File: src/rtl/i2c_pkg.sv
// Shared types for the I2C slave framing path.
package i2c_pkg;

    localparam int BIT_CNT_W = 4;

    typedef enum logic [2:0] {
        IDLE          = 3'd0,
        DATA          = 3'd1,
        ACK_WAIT_FALL = 3'd2,
        ACK_LOW       = 3'd3,
        ACK_HIGH      = 3'd4
    } timer_state_t;

endpackage

File: src/rtl/scl_edge_detect.sv
// SCL edge detector: one-cycle rise/fall flags from a synchronized line.
// The previous-sample register resets high so releasing reset with the line
// high never looks like an edge.
module scl_edge_detect (
    input  logic clk,
    input  logic n_rst,
    input  logic SCL_sync,
    output logic rise,
    output logic fall
);

    logic scl_prev_q;

    // Remember last cycle's line level.
    always_ff @(posedge clk or negedge n_rst) begin
        if (!n_rst) scl_prev_q <= 1'b1;
        else        scl_prev_q <= SCL_sync;
    end

    assign rise = SCL_sync & ~scl_prev_q;
    assign fall = ~SCL_sync & scl_prev_q;

endmodule

File: src/rtl/i2c_slave_timer.sv
// I2C slave bit/byte framing timer. Counts SCL periods between START/STOP
// and emits registered single-cycle strobes for data shifting and the ACK slot.
// Optional SCL-low timeout is built when I2C_SCL_TIMEOUT_EN is defined.
module i2c_slave_timer
    import i2c_pkg::*;
#(
    parameter int BYTE_BITS      = 8,
    parameter int TIMEOUT_CYCLES = 1024
) (
    input  logic                 clk,
    input  logic                 n_rst,
    input  logic                 SCL_sync,
    input  logic                 start,
    input  logic                 stop,
    output logic                 rx_shift,
    output logic                 tx_shift,
    output logic                 byte_received,
    output logic                 ack_prep,
    output logic                 ack_check,
    output logic                 ack_done,
    output logic [BIT_CNT_W-1:0] bit_count,
    output logic                 timeout
);

    localparam logic [BIT_CNT_W-1:0] LAST_BIT = BIT_CNT_W'(BYTE_BITS);

    timer_state_t         state_q, state_d;
    logic [BIT_CNT_W-1:0] cnt_q, cnt_d;
    logic rise, fall;
    logic to_evt;
    logic rx_q, rx_d, tx_q, tx_d, br_q, br_d;
    logic ap_q, ap_d, ac_q, ac_d, ad_q, ad_d, to_q, to_d;

    scl_edge_detect u_edge (
        .clk      (clk),
        .n_rst    (n_rst),
        .SCL_sync (SCL_sync),
        .rise     (rise),
        .fall     (fall)
    );

`ifdef I2C_SCL_TIMEOUT_EN
    localparam int                TO_W    = $clog2(TIMEOUT_CYCLES) + 1;
    localparam logic [TO_W-1:0]   TO_LAST = TO_W'(TIMEOUT_CYCLES - 1);

    logic [TO_W-1:0] tocnt_q, tocnt_d;

    // Low-time counter: parked in IDLE, cleared by a rise, counts while SCL low.
    always_comb begin
        to_evt  = (state_q != IDLE) && !SCL_sync && (tocnt_q == TO_LAST);
        tocnt_d = tocnt_q;
        if (state_q == IDLE || rise || to_evt) tocnt_d = '0;
        else if (!SCL_sync)                    tocnt_d = tocnt_q + 1'b1;
    end

    // Low-time counter register.
    always_ff @(posedge clk or negedge n_rst) begin
        if (!n_rst) tocnt_q <= '0;
        else        tocnt_q <= tocnt_d;
    end
`else
    // TIMEOUT_CYCLES has no effect in this build.
    localparam int unused_timeout_cycles = TIMEOUT_CYCLES;
    assign to_evt = 1'b0;
`endif

    // State and bit counter registers.
    always_ff @(posedge clk or negedge n_rst) begin
        if (!n_rst) begin
            state_q <= IDLE;
            cnt_q   <= '0;
        end else begin
            state_q <= state_d;
            cnt_q   <= cnt_d;
        end
    end

    // Next state: stop beats start beats timeout beats any SCL edge.
    always_comb begin
        state_d = state_q;
        cnt_d   = cnt_q;
        if (stop) begin
            state_d = IDLE;
            cnt_d   = '0;
        end else if (start) begin
            state_d = DATA;
            cnt_d   = '0;
        end else if (to_evt) begin
            state_d = IDLE;
            cnt_d   = '0;
        end else begin
            case (state_q)
                DATA: begin
                    if (rise) begin
                        if (cnt_q != LAST_BIT)         cnt_d   = cnt_q + 1'b1;
                        if (cnt_q + 1'b1 == LAST_BIT)  state_d = ACK_WAIT_FALL;
                    end
                end
                ACK_WAIT_FALL: if (fall) state_d = ACK_LOW;
                ACK_LOW:       if (rise) state_d = ACK_HIGH;
                ACK_HIGH: begin
                    if (fall) begin
                        state_d = DATA;
                        cnt_d   = '0;
                    end
                end
                default: ;
            endcase
        end
    end

    // Strobe decode; start/stop/timeout suppress all framing strobes.
    always_comb begin
        rx_d = 1'b0;
        tx_d = 1'b0;
        br_d = 1'b0;
        ap_d = 1'b0;
        ac_d = 1'b0;
        ad_d = 1'b0;
        to_d = to_evt && !stop && !start;
        if (!stop && !start && !to_evt) begin
            case (state_q)
                DATA: begin
                    rx_d = rise;
                    br_d = rise && (cnt_q + 1'b1 == LAST_BIT);
                    // The fall right after START (count 0) shifts nothing.
                    tx_d = fall && (cnt_q != '0) && (cnt_q < LAST_BIT);
                end
                ACK_WAIT_FALL: ap_d = fall;
                ACK_LOW:       ac_d = rise;
                ACK_HIGH:      ad_d = fall;
                default: ;
            endcase
        end
    end

    // Strobe registers: every strobe lags its cause by one clk.
    always_ff @(posedge clk or negedge n_rst) begin
        if (!n_rst) begin
            rx_q <= 1'b0;
            tx_q <= 1'b0;
            br_q <= 1'b0;
            ap_q <= 1'b0;
            ac_q <= 1'b0;
            ad_q <= 1'b0;
            to_q <= 1'b0;
        end else begin
            rx_q <= rx_d;
            tx_q <= tx_d;
            br_q <= br_d;
            ap_q <= ap_d;
            ac_q <= ac_d;
            ad_q <= ad_d;
            to_q <= to_d;
        end
    end

    assign rx_shift      = rx_q;
    assign tx_shift      = tx_q;
    assign byte_received = br_q;
    assign ack_prep      = ap_q;
    assign ack_check     = ac_q;
    assign ack_done      = ad_q;
    assign timeout       = to_q;
    assign bit_count     = cnt_q;

endmodule

File: config.mk
export PLATFORM = asap7
export DESIGN_NAME = i2c_slave_timer
export DESIGN_NICKNAME = d
export VERILOG_FILES = /design/src/rtl/i2c_pkg.sv /design/src/rtl/scl_edge_detect.sv /design/src/rtl/i2c_slave_timer.sv
export SDC_FILE = /design/constraint.sdc
export NUM_CORES = 1
export LEC_CHECK = 0
export BUFFER_PORTS_ARGS = -buffer_cell BUFx2_ASAP7_75t_R
export CORE_UTILIZATION = 54
export CORNER = WC
export CTS_CLUSTER_SIZE = 20
export DETAILED_ROUTE_END_ITERATION = 10
export HOLD_SLACK_MARGIN = 8.0
export PLACE_DENSITY_LB_ADDON = 0.2
export SLEW_MARGIN = 20
export SYNTH_ARGS = -nofsm -noshare
export SYNTH_HDL_FRONTEND = slang
export SYNTH_SLANG_ARGS = --single-unit
File: constraint.sdc
# times in ps, capacitances in fF
create_clock -name clk -period 430 [get_ports clk]
set_input_delay 107.5 -clock clk [delete_from_list [all_inputs] [get_ports clk]]
set_output_delay 107.5 -clock clk [all_outputs]
set_load 0.5 [all_outputs]
==> results of run 1 <==
-- worst paths after layout --
| kind | to | slack, ps |
|---|---|---|
| min in group clk | u_edge.scl_prev_q | 51 |
| max in group asynchronous | u_edge.scl_prev_q | 328 |
| worst min register to register | bit_count[2] | 100 |
| worst max-delay path | bit_count[3] | 16 |
| worst max register to register | bit_count[3] | 16 |
| worst min-delay path | bit_count[0] | 45 |
-- cell type report --
cell class / instances / area, um^2
tie cells: 15 / 0.656
flip-flops and latches: 14 / 5.31
fillers: 98 / 5.28
repair buffers: 20 / 1.55
clock buffers: 4 / 0.394
well taps: 32 / 0.933
multi-input cells: 49 / 5.09
inverters: 14 / 0.627
-- critical path, cell delays in order, from the launching register on --
cell	delay, ps
DFFASRHQNx1	137
NAND2x2	24
OR4x1	58
OA211x2	64
OR5x1	82
OAI21x1	16
-- cell usage after synthesis, drive strengths merged (3+ instances only) --
| master | count | area, um^2 |
|---|---|---|
| OR3 | 5 | 0.437 |
| INV | 14 | 0.627 |
| AND5 | 3 | 0.350 |
| OA21 | 4 | 0.408 |
| OA211 | 4 | 0.467 |
| AND3 | 6 | 0.525 |
| NOR2 | 3 | 0.262 |
| DFFASRHQN | 14 | 5.31 |
| OAI21 | 4 | 0.467 |
| AOI21 | 3 | 0.350 |
| BUF | 5 | 0.598 |
| NAND2 | 4 | 0.408 |
| AO21 | 3 | 0.262 |
-- flip-flops by register name, indices dropped and copies added, names as in the netlist --
signal and flops:
ack_check 1, ack_done 1, ack_prep 1, bit_count 4
byte_received 1, rx_shift 1, state_q 3, tx_shift 1
u_edge.scl_prev_q 1
-- kinds of logic after synthesis --
kind of cell | Yosys count | synth area share (%)
simple gates | 29 | 24.4
other cells | 2 | 0.747
xor+xnor | 1 | 1.37
flops | 14 | 45.3
compound gates | 19 | 17.7
buf+inv | 19 | 10.5
-- power groups by stage --
stage	Sequential, mW	Clock, mW	Combinational, mW
floorplan	0.0229	0	0.0262
global placement	0.0245	0	0.0266
detailed placement	0.0245	0	0.0270
CTS	0.0240	0.0213	0.0272
global route	0.0241	0.0223	0.0291
finish	0.0240	0.0211	0.0278
-- metal layers --
layer / vias to the layer above / GRT usage (%)
M1: 337 / -
M2: 480 / 12.7
M3: 89 / 14.0
M4: 9 / 2.72
M5: 0 / 2.68
M6: 0 / 0
M7: - / 0
-- stage by stage --
| step | setup slack, ps | instance area [um^2] | util, % | cells | hold slack, ps |
|---|---|---|---|---|---|
| finish | 15.7 | 14.6 | 73.4 | 148 | 45.5 |
| floorplan | 48.8 | 12.3 | - | 97 | 64.7 |
| global route | 9.90 | 14.6 | 73.4 | 148 | 44.6 |
| global placement | 26.0 | 14.0 | 70.7 | 143 | 101 |
| detailed placement | 19.0 | 14.0 | 70.7 | 143 | 102 |
| CTS | 12.8 | 14.4 | 72.6 | 147 | 45.2 |
==> impl_metrics.csv, run 1 <==
group,metric,value,unit
status,status,"completed",
timing,drv_slew,0,
clock_tree,cts_root_buffer,"BUFx2",
timing,fmax,2410,MHz
floorplan,die_y,6.66,um
clock_tree,cts-buffers-inserted,3,
setup_path,critPathMaxFanout,8,
synthesis,synth_cell_types,27,
detailed_routing,postRouteAntennaNets,0,
power_and_ir_drop,pwr-share-seq,32.9,%
detailed_routing,dr_wl_m3,110,um
detailed_routing,via_count,915,
power_and_ir_drop,p_sw,26.9,uW
setup_path,worstSetupStartpoint,"state_q[0]",
timing,hold_violations,0,
clock_tree,htreeDepth,1,
global_routing,grt_pass1_wl,361,um
cells_and_area,antenna_cells,0,
clock_tree,hold_buffers,0,
clock_tree,clk_path_buf_depth,2,
synthesis,synth.avg_cell_area,0.139,um^2
setup_path,cp-end-kind,"register",
power_and_ir_drop,ir_drop,1.56,mV
detailed_routing,drc,0,
timing,fin_worst_skew,4.84,ps
floorplan,die_area,44.3,um^2
power_and_ir_drop,p_comb_share,38.1,%
floorplan,die_x,6.66,um
clock_tree,ctsResizeCount,0,
floorplan,start_util,59.0,%
timing,rsz0062_at_grt,"no",
global_routing,grt_start_max_net_pins,15,
timing,setup_violations,0,
global_routing,grt_overflow,0,
global_routing,grt_pass1_vias,846,
cells_and_area,final_common_cell,"BUFx2",
global_routing,track_usage,6.56,%
place,dp_hpwl,165,um
floorplan,num_rows,16,
power_and_ir_drop,p_per_area,5010,nW/um^2
setup_path,critPathKind,"register to register",
synthesis,synth_ff_type,"DFFASRHQNx1",
clock_tree,cts_setup_buffers,0,
cells_and_area,area_delta_synth_final,24.3,%
place,place.gp.congestion,0.524,
detailed_routing,wl,213,um
timing,totalNegativeSetupSlack,0,ps
timing,period_needed,414,ps
setup_path,crit_required,460,ps
cells_and_area,drive_above_1_share,31.9,%
flow_run,drv_cap,0,
detailed_routing,routedLengthm2,61,um
detailed_routing,routed.top_layer,"M5",
power_and_ir_drop,internal-power,45.9,uW
synthesis,synth-seq-area-share,45.3,%
synthesis,syn_inst,84,
place,io_buffers,14,
floorplan,io-pin-count,16,
setup_path,cp-start-kind,"register",
setup_path,cp.arrival,444,ps
clock_tree,clock_sinks,14,
power_and_ir_drop,p_leak,148,nW
setup_path,rr_worst_depth,5,
synthesis,syn_area,11.7,um^2
worst_hold_path,min_path_type,"primary input to asynchronous set/reset pin",
synthesis,ys_ff_latch,14,
synthesis,synthArstFlopShare,100,%
cells_and_area,nets,122,
detailed_routing,m4_length,35,um
clock_tree,cts_tree,"done",
power_and_ir_drop,swShare,36.9,%
timing,worst_slew_pin_slew,117,ps
clock_tree,path_clk_slew,39,ps
setup_path,timing.rr.start,"state_q[0]",
clock_tree,clkLatencyLatePin,62,ps
power_and_ir_drop,pwr-share-clk,29.0,%
detailed_routing,dr.pass1.iters,2,
detailed_routing,routedWlPerCell,1.44,um
timing,maxSlewHeadroom,63.6,%
power_and_ir_drop,power,72.9,uW
floorplan,core,19.8,um^2
timing,fin_crit_sh,96.3,%
detailed_routing,via_per_inst,6.18,
detailed_routing,drtIter0Drc,3,
cells_and_area,layout_common_cells,"BUFx2, DFFASRHQNx1, TIEHIx1, INVx1, AND3x1",
synthesis,yosysWarnings,1,
Power figures use the tool's default switching activity.
==> run 2: changes to the inputs <==
--- a/config.mk
+++ b/config.mk
@@ -6,7 +6,9 @@
 export NUM_CORES = 1
 export LEC_CHECK = 0
 export BUFFER_PORTS_ARGS = -buffer_cell BUFx2_ASAP7_75t_R
-export CORE_UTILIZATION = 54
+export CELL_PAD_IN_SITES_DETAIL_PLACEMENT = 0
+export CELL_PAD_IN_SITES_GLOBAL_PLACEMENT = 1
+export CORE_UTILIZATION = 43
 export CORNER = WC
 export CTS_CLUSTER_SIZE = 20
 export DETAILED_ROUTE_END_ITERATION = 10
==> impl_metrics.csv, run 2 (same netlist as run 1, synthesis figures left out) <==
group,metric,value,unit
worst_hold_path,min_path_type,"primary input to asynchronous set/reset pin",
clock_tree,cts-buffers-inserted,3,
power_and_ir_drop,p_leak,140,nW
setup_path,critPathKind,"register to register",
clock_tree,cts_tree,"done",
detailed_routing,via_per_inst,5.59,
clock_tree,clock_sinks,14,
detailed_routing,dr.pass1.iters,2,
setup_path,path_delay_family,"simple AND/OR/NAND/NOR gates",
cells_and_area,layout_common_cells,"BUFx2, DFFASRHQNx1, TIEHIx1, INVx1, AND3x1",
clock_tree,ctsResizeCount,0,
timing,period_needed,415,ps
power_and_ir_drop,ir_drop,1.79,mV
detailed_routing,routedWlPerCell,1.34,um
clock_tree,clkLatencyLatePin,61,ps
clock_tree,hold_buffers,0,
floorplan,start_util,44.0,%
cells_and_area,drive_above_1_share,31.3,%
global_routing,grt_pass1_wl,335,um
status,status,"completed",
place,place.gp.congestion,0.523,
cells_and_area,area_delta_synth_final,23.5,%
timing,hold_violations,0,
timing,worst_slew_pin_slew,118,ps
setup_path,cp.arrival,443,ps
detailed_routing,via_count,855,
clock_tree,clk_path_buf_depth,2,
detailed_routing,drc,0,
timing,totalNegativeSetupSlack,0,ps
setup_path,cpPeakStageDelay,137,ps
cells_and_area,final_common_cell,"BUFx2",
setup_path,crit_slowest_cell,"DFFASRHQNx1",
global_routing,track_usage,5.21,%
timing,fin_ws,15.1,ps
detailed_routing,postRouteAntennaNets,0,
setup_path,cp-start-kind,"register",
detailed_routing,wl,205,um
flow_run,drv_cap,0,
global_routing,grt_start_max_net_pins,15,
floorplan,io-pin-count,16,
timing,drv_slew,0,
setup_path,crit_chain,"NAND2x2 -> OR4x1 -> OA211x2 -> OR5x1 -> OAI21x1",
clock_tree,cts_root_buffer,"BUFx2",
floorplan,core,26.6,um^2
place,dp_hpwl,164,um
cells_and_area,largest_reg_flops,4,
setup_path,critPathMaxFanout,8,
floorplan,die_area,52.1,um^2
detailed_routing,drtIter0Drc,13,
timing,fin_crit_sh,96.5,%
global_routing,grt_overflow,0,
setup_path,crit_buf_inv,0,
timing,maxSlewHeadroom,63.1,%
global_routing,grt_pass1_vias,788,
power_and_ir_drop,p_per_area,4580,nW/um^2
clock_tree,path_clk_slew,36,ps
timing,setup_violations,0,
cells_and_area,nets,122,
floorplan,die_x,7.22,um
timing,rsz0062_at_grt,"no",
setup_path,crit_required,458,ps
floorplan,num_rows,19,
timing,fmax,2410,MHz
timing,fin_worst_skew,3.99,ps
floorplan,die_y,7.22,um
cells_and_area,antenna_cells,0,
place,io_buffers,14,
setup_path,cp-end-kind,"register",
clock_tree,cts_setup_buffers,0,
place,post-place-ws,21.0,ps
clock_tree,htreeDepth,1,
==> run 2: final timing paths <==
check                             start                 to  slack, ps  cells past startpoint
max                          state_q[0]       bit_count[3]         15                      5
min reg2reg                bit_count[2]       bit_count[2]        103                      1
min                               n_rst       bit_count[1]         47                      1
max in group asynchronous         n_rst  u_edge.scl_prev_q        325                      1
min in group clk               SCL_sync  u_edge.scl_prev_q         54                      1
max reg2reg                  state_q[0]       bit_count[3]         15                      5
==> run 2: where the power goes <==
group	total, mW	internal [mW]	switching, mW	leakage (nW)
registers	0.0260	0.0213	0.00466	26.8
logic	0.0259	0.0131	0.0126	111
clock network	0.0144	0.00561	0.00876	2.83
==> run 2: final cells by class <==
class / count / area, um^2
multi-input combinational: 49 / 5.09
fill: 155 / 12.1
tie: 15 / 0.656
clock buffer: 3 / 0.219
timing repair buffer: 20 / 1.46
sequential: 14 / 5.31
tap: 38 / 1.11
inverter: 14 / 0.627
==> run 2: per-stage QoR <==
| step | instances | util [%] | instance area (um^2) | total power [mW] | hold WS (ps) |
|---|---|---|---|---|---|
| floorplan | 97 | - | 12.3 | 0.0491 | 64.7 |
| global placement | 150 | 53.6 | 14.2 | 0.0520 | 102 |
| detailed placement | 150 | 53.6 | 14.2 | 0.0520 | 105 |
| CTS | 153 | 54.4 | 14.5 | 0.0663 | 47.7 |
| global route | 153 | 54.4 | 14.5 | 0.0689 | 45.6 |
| finish | 153 | 54.4 | 14.5 | 0.0662 | 47.5 |
==> run 2: layer usage <==
metal	up-vias	routed length, um	track usage (%)	share of wire (%)
M1	336	-	-	-
M2	467	77	10.4	38
M3	42	97	10.1	47
M4	10	19	2.46	9.3
M5	0	9	2.77	4.4
M6	0	0	0	0
M7	-	0	0	0
==> run 2: worst reg2reg max path, stage delays in order (launching register included) <==
cell and delay [ps]:
DFFASRHQNx1 137, NAND2x2 26, OR4x1 59, OA211x2 64, OR5x1 81, OAI21x1 16
==> run 3: changes to the inputs <==
--- a/config.mk
+++ b/config.mk
@@ -13,7 +13,7 @@
 export CTS_CLUSTER_SIZE = 20
 export DETAILED_ROUTE_END_ITERATION = 10
 export HOLD_SLACK_MARGIN = 8.0
-export PLACE_DENSITY_LB_ADDON = 0.2
+export PLACE_DENSITY_LB_ADDON = 0.1
 export SLEW_MARGIN = 20
 export SYNTH_ARGS = -nofsm -noshare
 export SYNTH_HDL_FRONTEND = slang
==> constraint.sdc (replaced) <==
# times in ps, capacitances in fF
create_clock -name clk -period 450 [get_ports clk]
set_input_delay 112.5 -clock clk [delete_from_list [all_inputs] [get_ports clk]]
set_output_delay 112.5 -clock clk [all_outputs]
set_load 0.5 [all_outputs]
==> impl_metrics.csv, run 3 (same netlist as run 1, synthesis figures left out) <==
group,metric,value,unit
status,status,"completed",
floorplan,die_y,7.22,um
floorplan,start_util,44.0,%
setup_path,crit_chain,"INVx1 -> OR3x1 -> OA211x2 -> OR5x1 -> OAI21x1",
timing,maxSlewHeadroom,69.1,%
clock_tree,cts_setup_buffers,0,
cells_and_area,largest_reg_flops,4,
timing,setup_violations,0,
timing,worst_slew_pin_slew,98.8,ps
detailed_routing,via_per_inst,5.72,
detailed_routing,drtIter0Drc,37,
global_routing,track_usage,5.11,%
global_routing,grt_overflow,0,
setup_path,cp-end-kind,"register",
worst_hold_path,min_path_type,"primary input to asynchronous set/reset pin",
setup_path,timing.rr.start,"state_q[1]",
timing,fin_crit_sh,92.1,%
timing,whs,52.7,ps
setup_path,rr_worst_depth,5,
cells_and_area,area_delta_synth_final,22.3,%
global_routing,grt_pass1_wl,339,um
floorplan,die_x,7.22,um
setup_path,crit_slowest_cell,"DFFASRHQNx1",
setup_path,critPathKind,"register to register",
setup_path,crit_required,480,ps
setup_path,rrSetupSlack,36,ps
setup_path,r2r-end,"bit_count[3]",
cells_and_area,final_common_cell,"BUFx2",
timing,period_needed,414,ps
global_routing,grt_pass1_vias,793,
setup_path,cpPeakStageDelay,127,ps
cells_and_area,nets,120,
clock_tree,clkLatencyLatePin,61,ps
floorplan,num_rows,19,
cells_and_area,antenna_cells,0,
power_and_ir_drop,ir_drop,1.26,mV
timing,rsz0062_at_grt,"no",
power_and_ir_drop,p_per_area,4310,nW/um^2
timing,hold_violations,0,
detailed_routing,postRouteAntennaNets,0,
floorplan,die_area,52.1,um^2
flow_run,drv_cap,0,
cells_and_area,drive_above_1_share,30.1,%
clock_tree,path_clk_slew,37,ps
cells_and_area,final_util,53.8,%
place,io_buffers,14,
place,dpl-instance-area,14.1,um^2
power_and_ir_drop,p_leak,138,nW
timing,drv_slew,0,
detailed_routing,wl,203,um
clock_tree,clk_path_buf_depth,2,
setup_path,cp-start-kind,"register",
place,place.gp.congestion,0.497,
global_routing,grt_start_max_net_pins,15,
setup_path,worstSetupStartpoint,"state_q[1]",
cells_and_area,fillCellCount,139,
clock_tree,cts-buffers-inserted,3,
timing,totalNegativeSetupSlack,0,ps
clock_tree,htreeDepth,1,
setup_path,cp.arrival,444,ps
detailed_routing,dr.pass1.iters,2,
detailed_routing,routedWlPerCell,1.34,um
timing,fin_worst_skew,5.08,ps
cells_and_area,layout_common_cells,"BUFx2, DFFASRHQNx1, TIEHIx1, INVx1, AND3x1",
floorplan,core,26.6,um^2
detailed_routing,via_count,863,
place,dp_hpwl,163,um
clock_tree,cts_root_buffer,"BUFx2",
clock_tree,ctsResizeCount,0,
clock_tree,clock_sinks,14,
timing,fmax,2410,MHz
clock_tree,cts_tree,"done",
setup_path,critPathMaxFanout,6,
cells_and_area,post-route-cell-area,14.3,um^2
clock_tree,hold_buffers,0,
floorplan,io-pin-count,16,
detailed_routing,drc,0,
setup_path,cp-endpoint,"bit_count[3]",
[run 3: changes by cell type in the layout (fill, tap and decap cells not counted), sizes merged]
cell | before | now
BUF | 23 | 21
[run 3: how the worst min path moves through the flow]
stage	from	to	slack, ps	cells after the start
global route	n_rst	bit_count[3]	55	1
floorplan	n_rst	u_edge.scl_prev_q	70	0
CTS	n_rst	bit_count[2]	55	1
detailed placement	bit_count[2]	bit_count[2]	103	1
global placement	bit_count[2]	bit_count[2]	104	1
finish	n_rst	bit_count[2]	53	1
[run 3: worst max-delay path, delay by kind of cell (launching register included)]
family | cells | cell delay, ps
flip-flops | 1 | 127
AO/OA/AOI/OAI | 2 | 77
buffers and inverters | 1 | 37
AND/OR/NAND/NOR | 2 | 141
[run 3: cell type report]
type | instances | area [um^2] | area share, %
multi-input combinational | 49 | 5.09 | 35.5
sequential | 14 | 5.31 | 37.1
timing repair buffer | 18 | 1.31 | 9.16
clock buffer | 3 | 0.219 | 1.53
inverter | 14 | 0.627 | 4.38
tap | 38 | 1.11 | 7.74
tie | 15 | 0.656 | 4.58
[run 3: per-layer routing]
metal / vias to the layer above / wire (um) / GRT usage (%)
M1: 332 / - / -
M2: 465 / 72 / 11.1
M3: 54 / 98 / 10.1
M4: 12 / 25 / 2.21
M5: 0 / 7 / 1.68
M6: 0 / 0 / 0
M7: - / 0 / 0
[run 3: where the power goes]
group	internal (mW)	leakage (nW)	total (mW)	switching [mW]
combinational	0.0113	108	0.0241	0.0127
clock	0.00536	2.83	0.0138	0.00841
sequential	0.0203	26.8	0.0238	0.00344
total	0.0370	138	0.0617	0.0246
[run 3: stage by stage]
stage | std cells | worst slack [ps] | total power [mW]
after detailed placement | 148 | 38.8 | 0.0481
after global routing | 151 | 25.5 | 0.0637
after CTS | 151 | 36.4 | 0.0617
after floorplan | 97 | 68.8 | 0.0469
after global placement | 148 | 44.6 | 0.0482
final | 151 | 35.5 | 0.0617
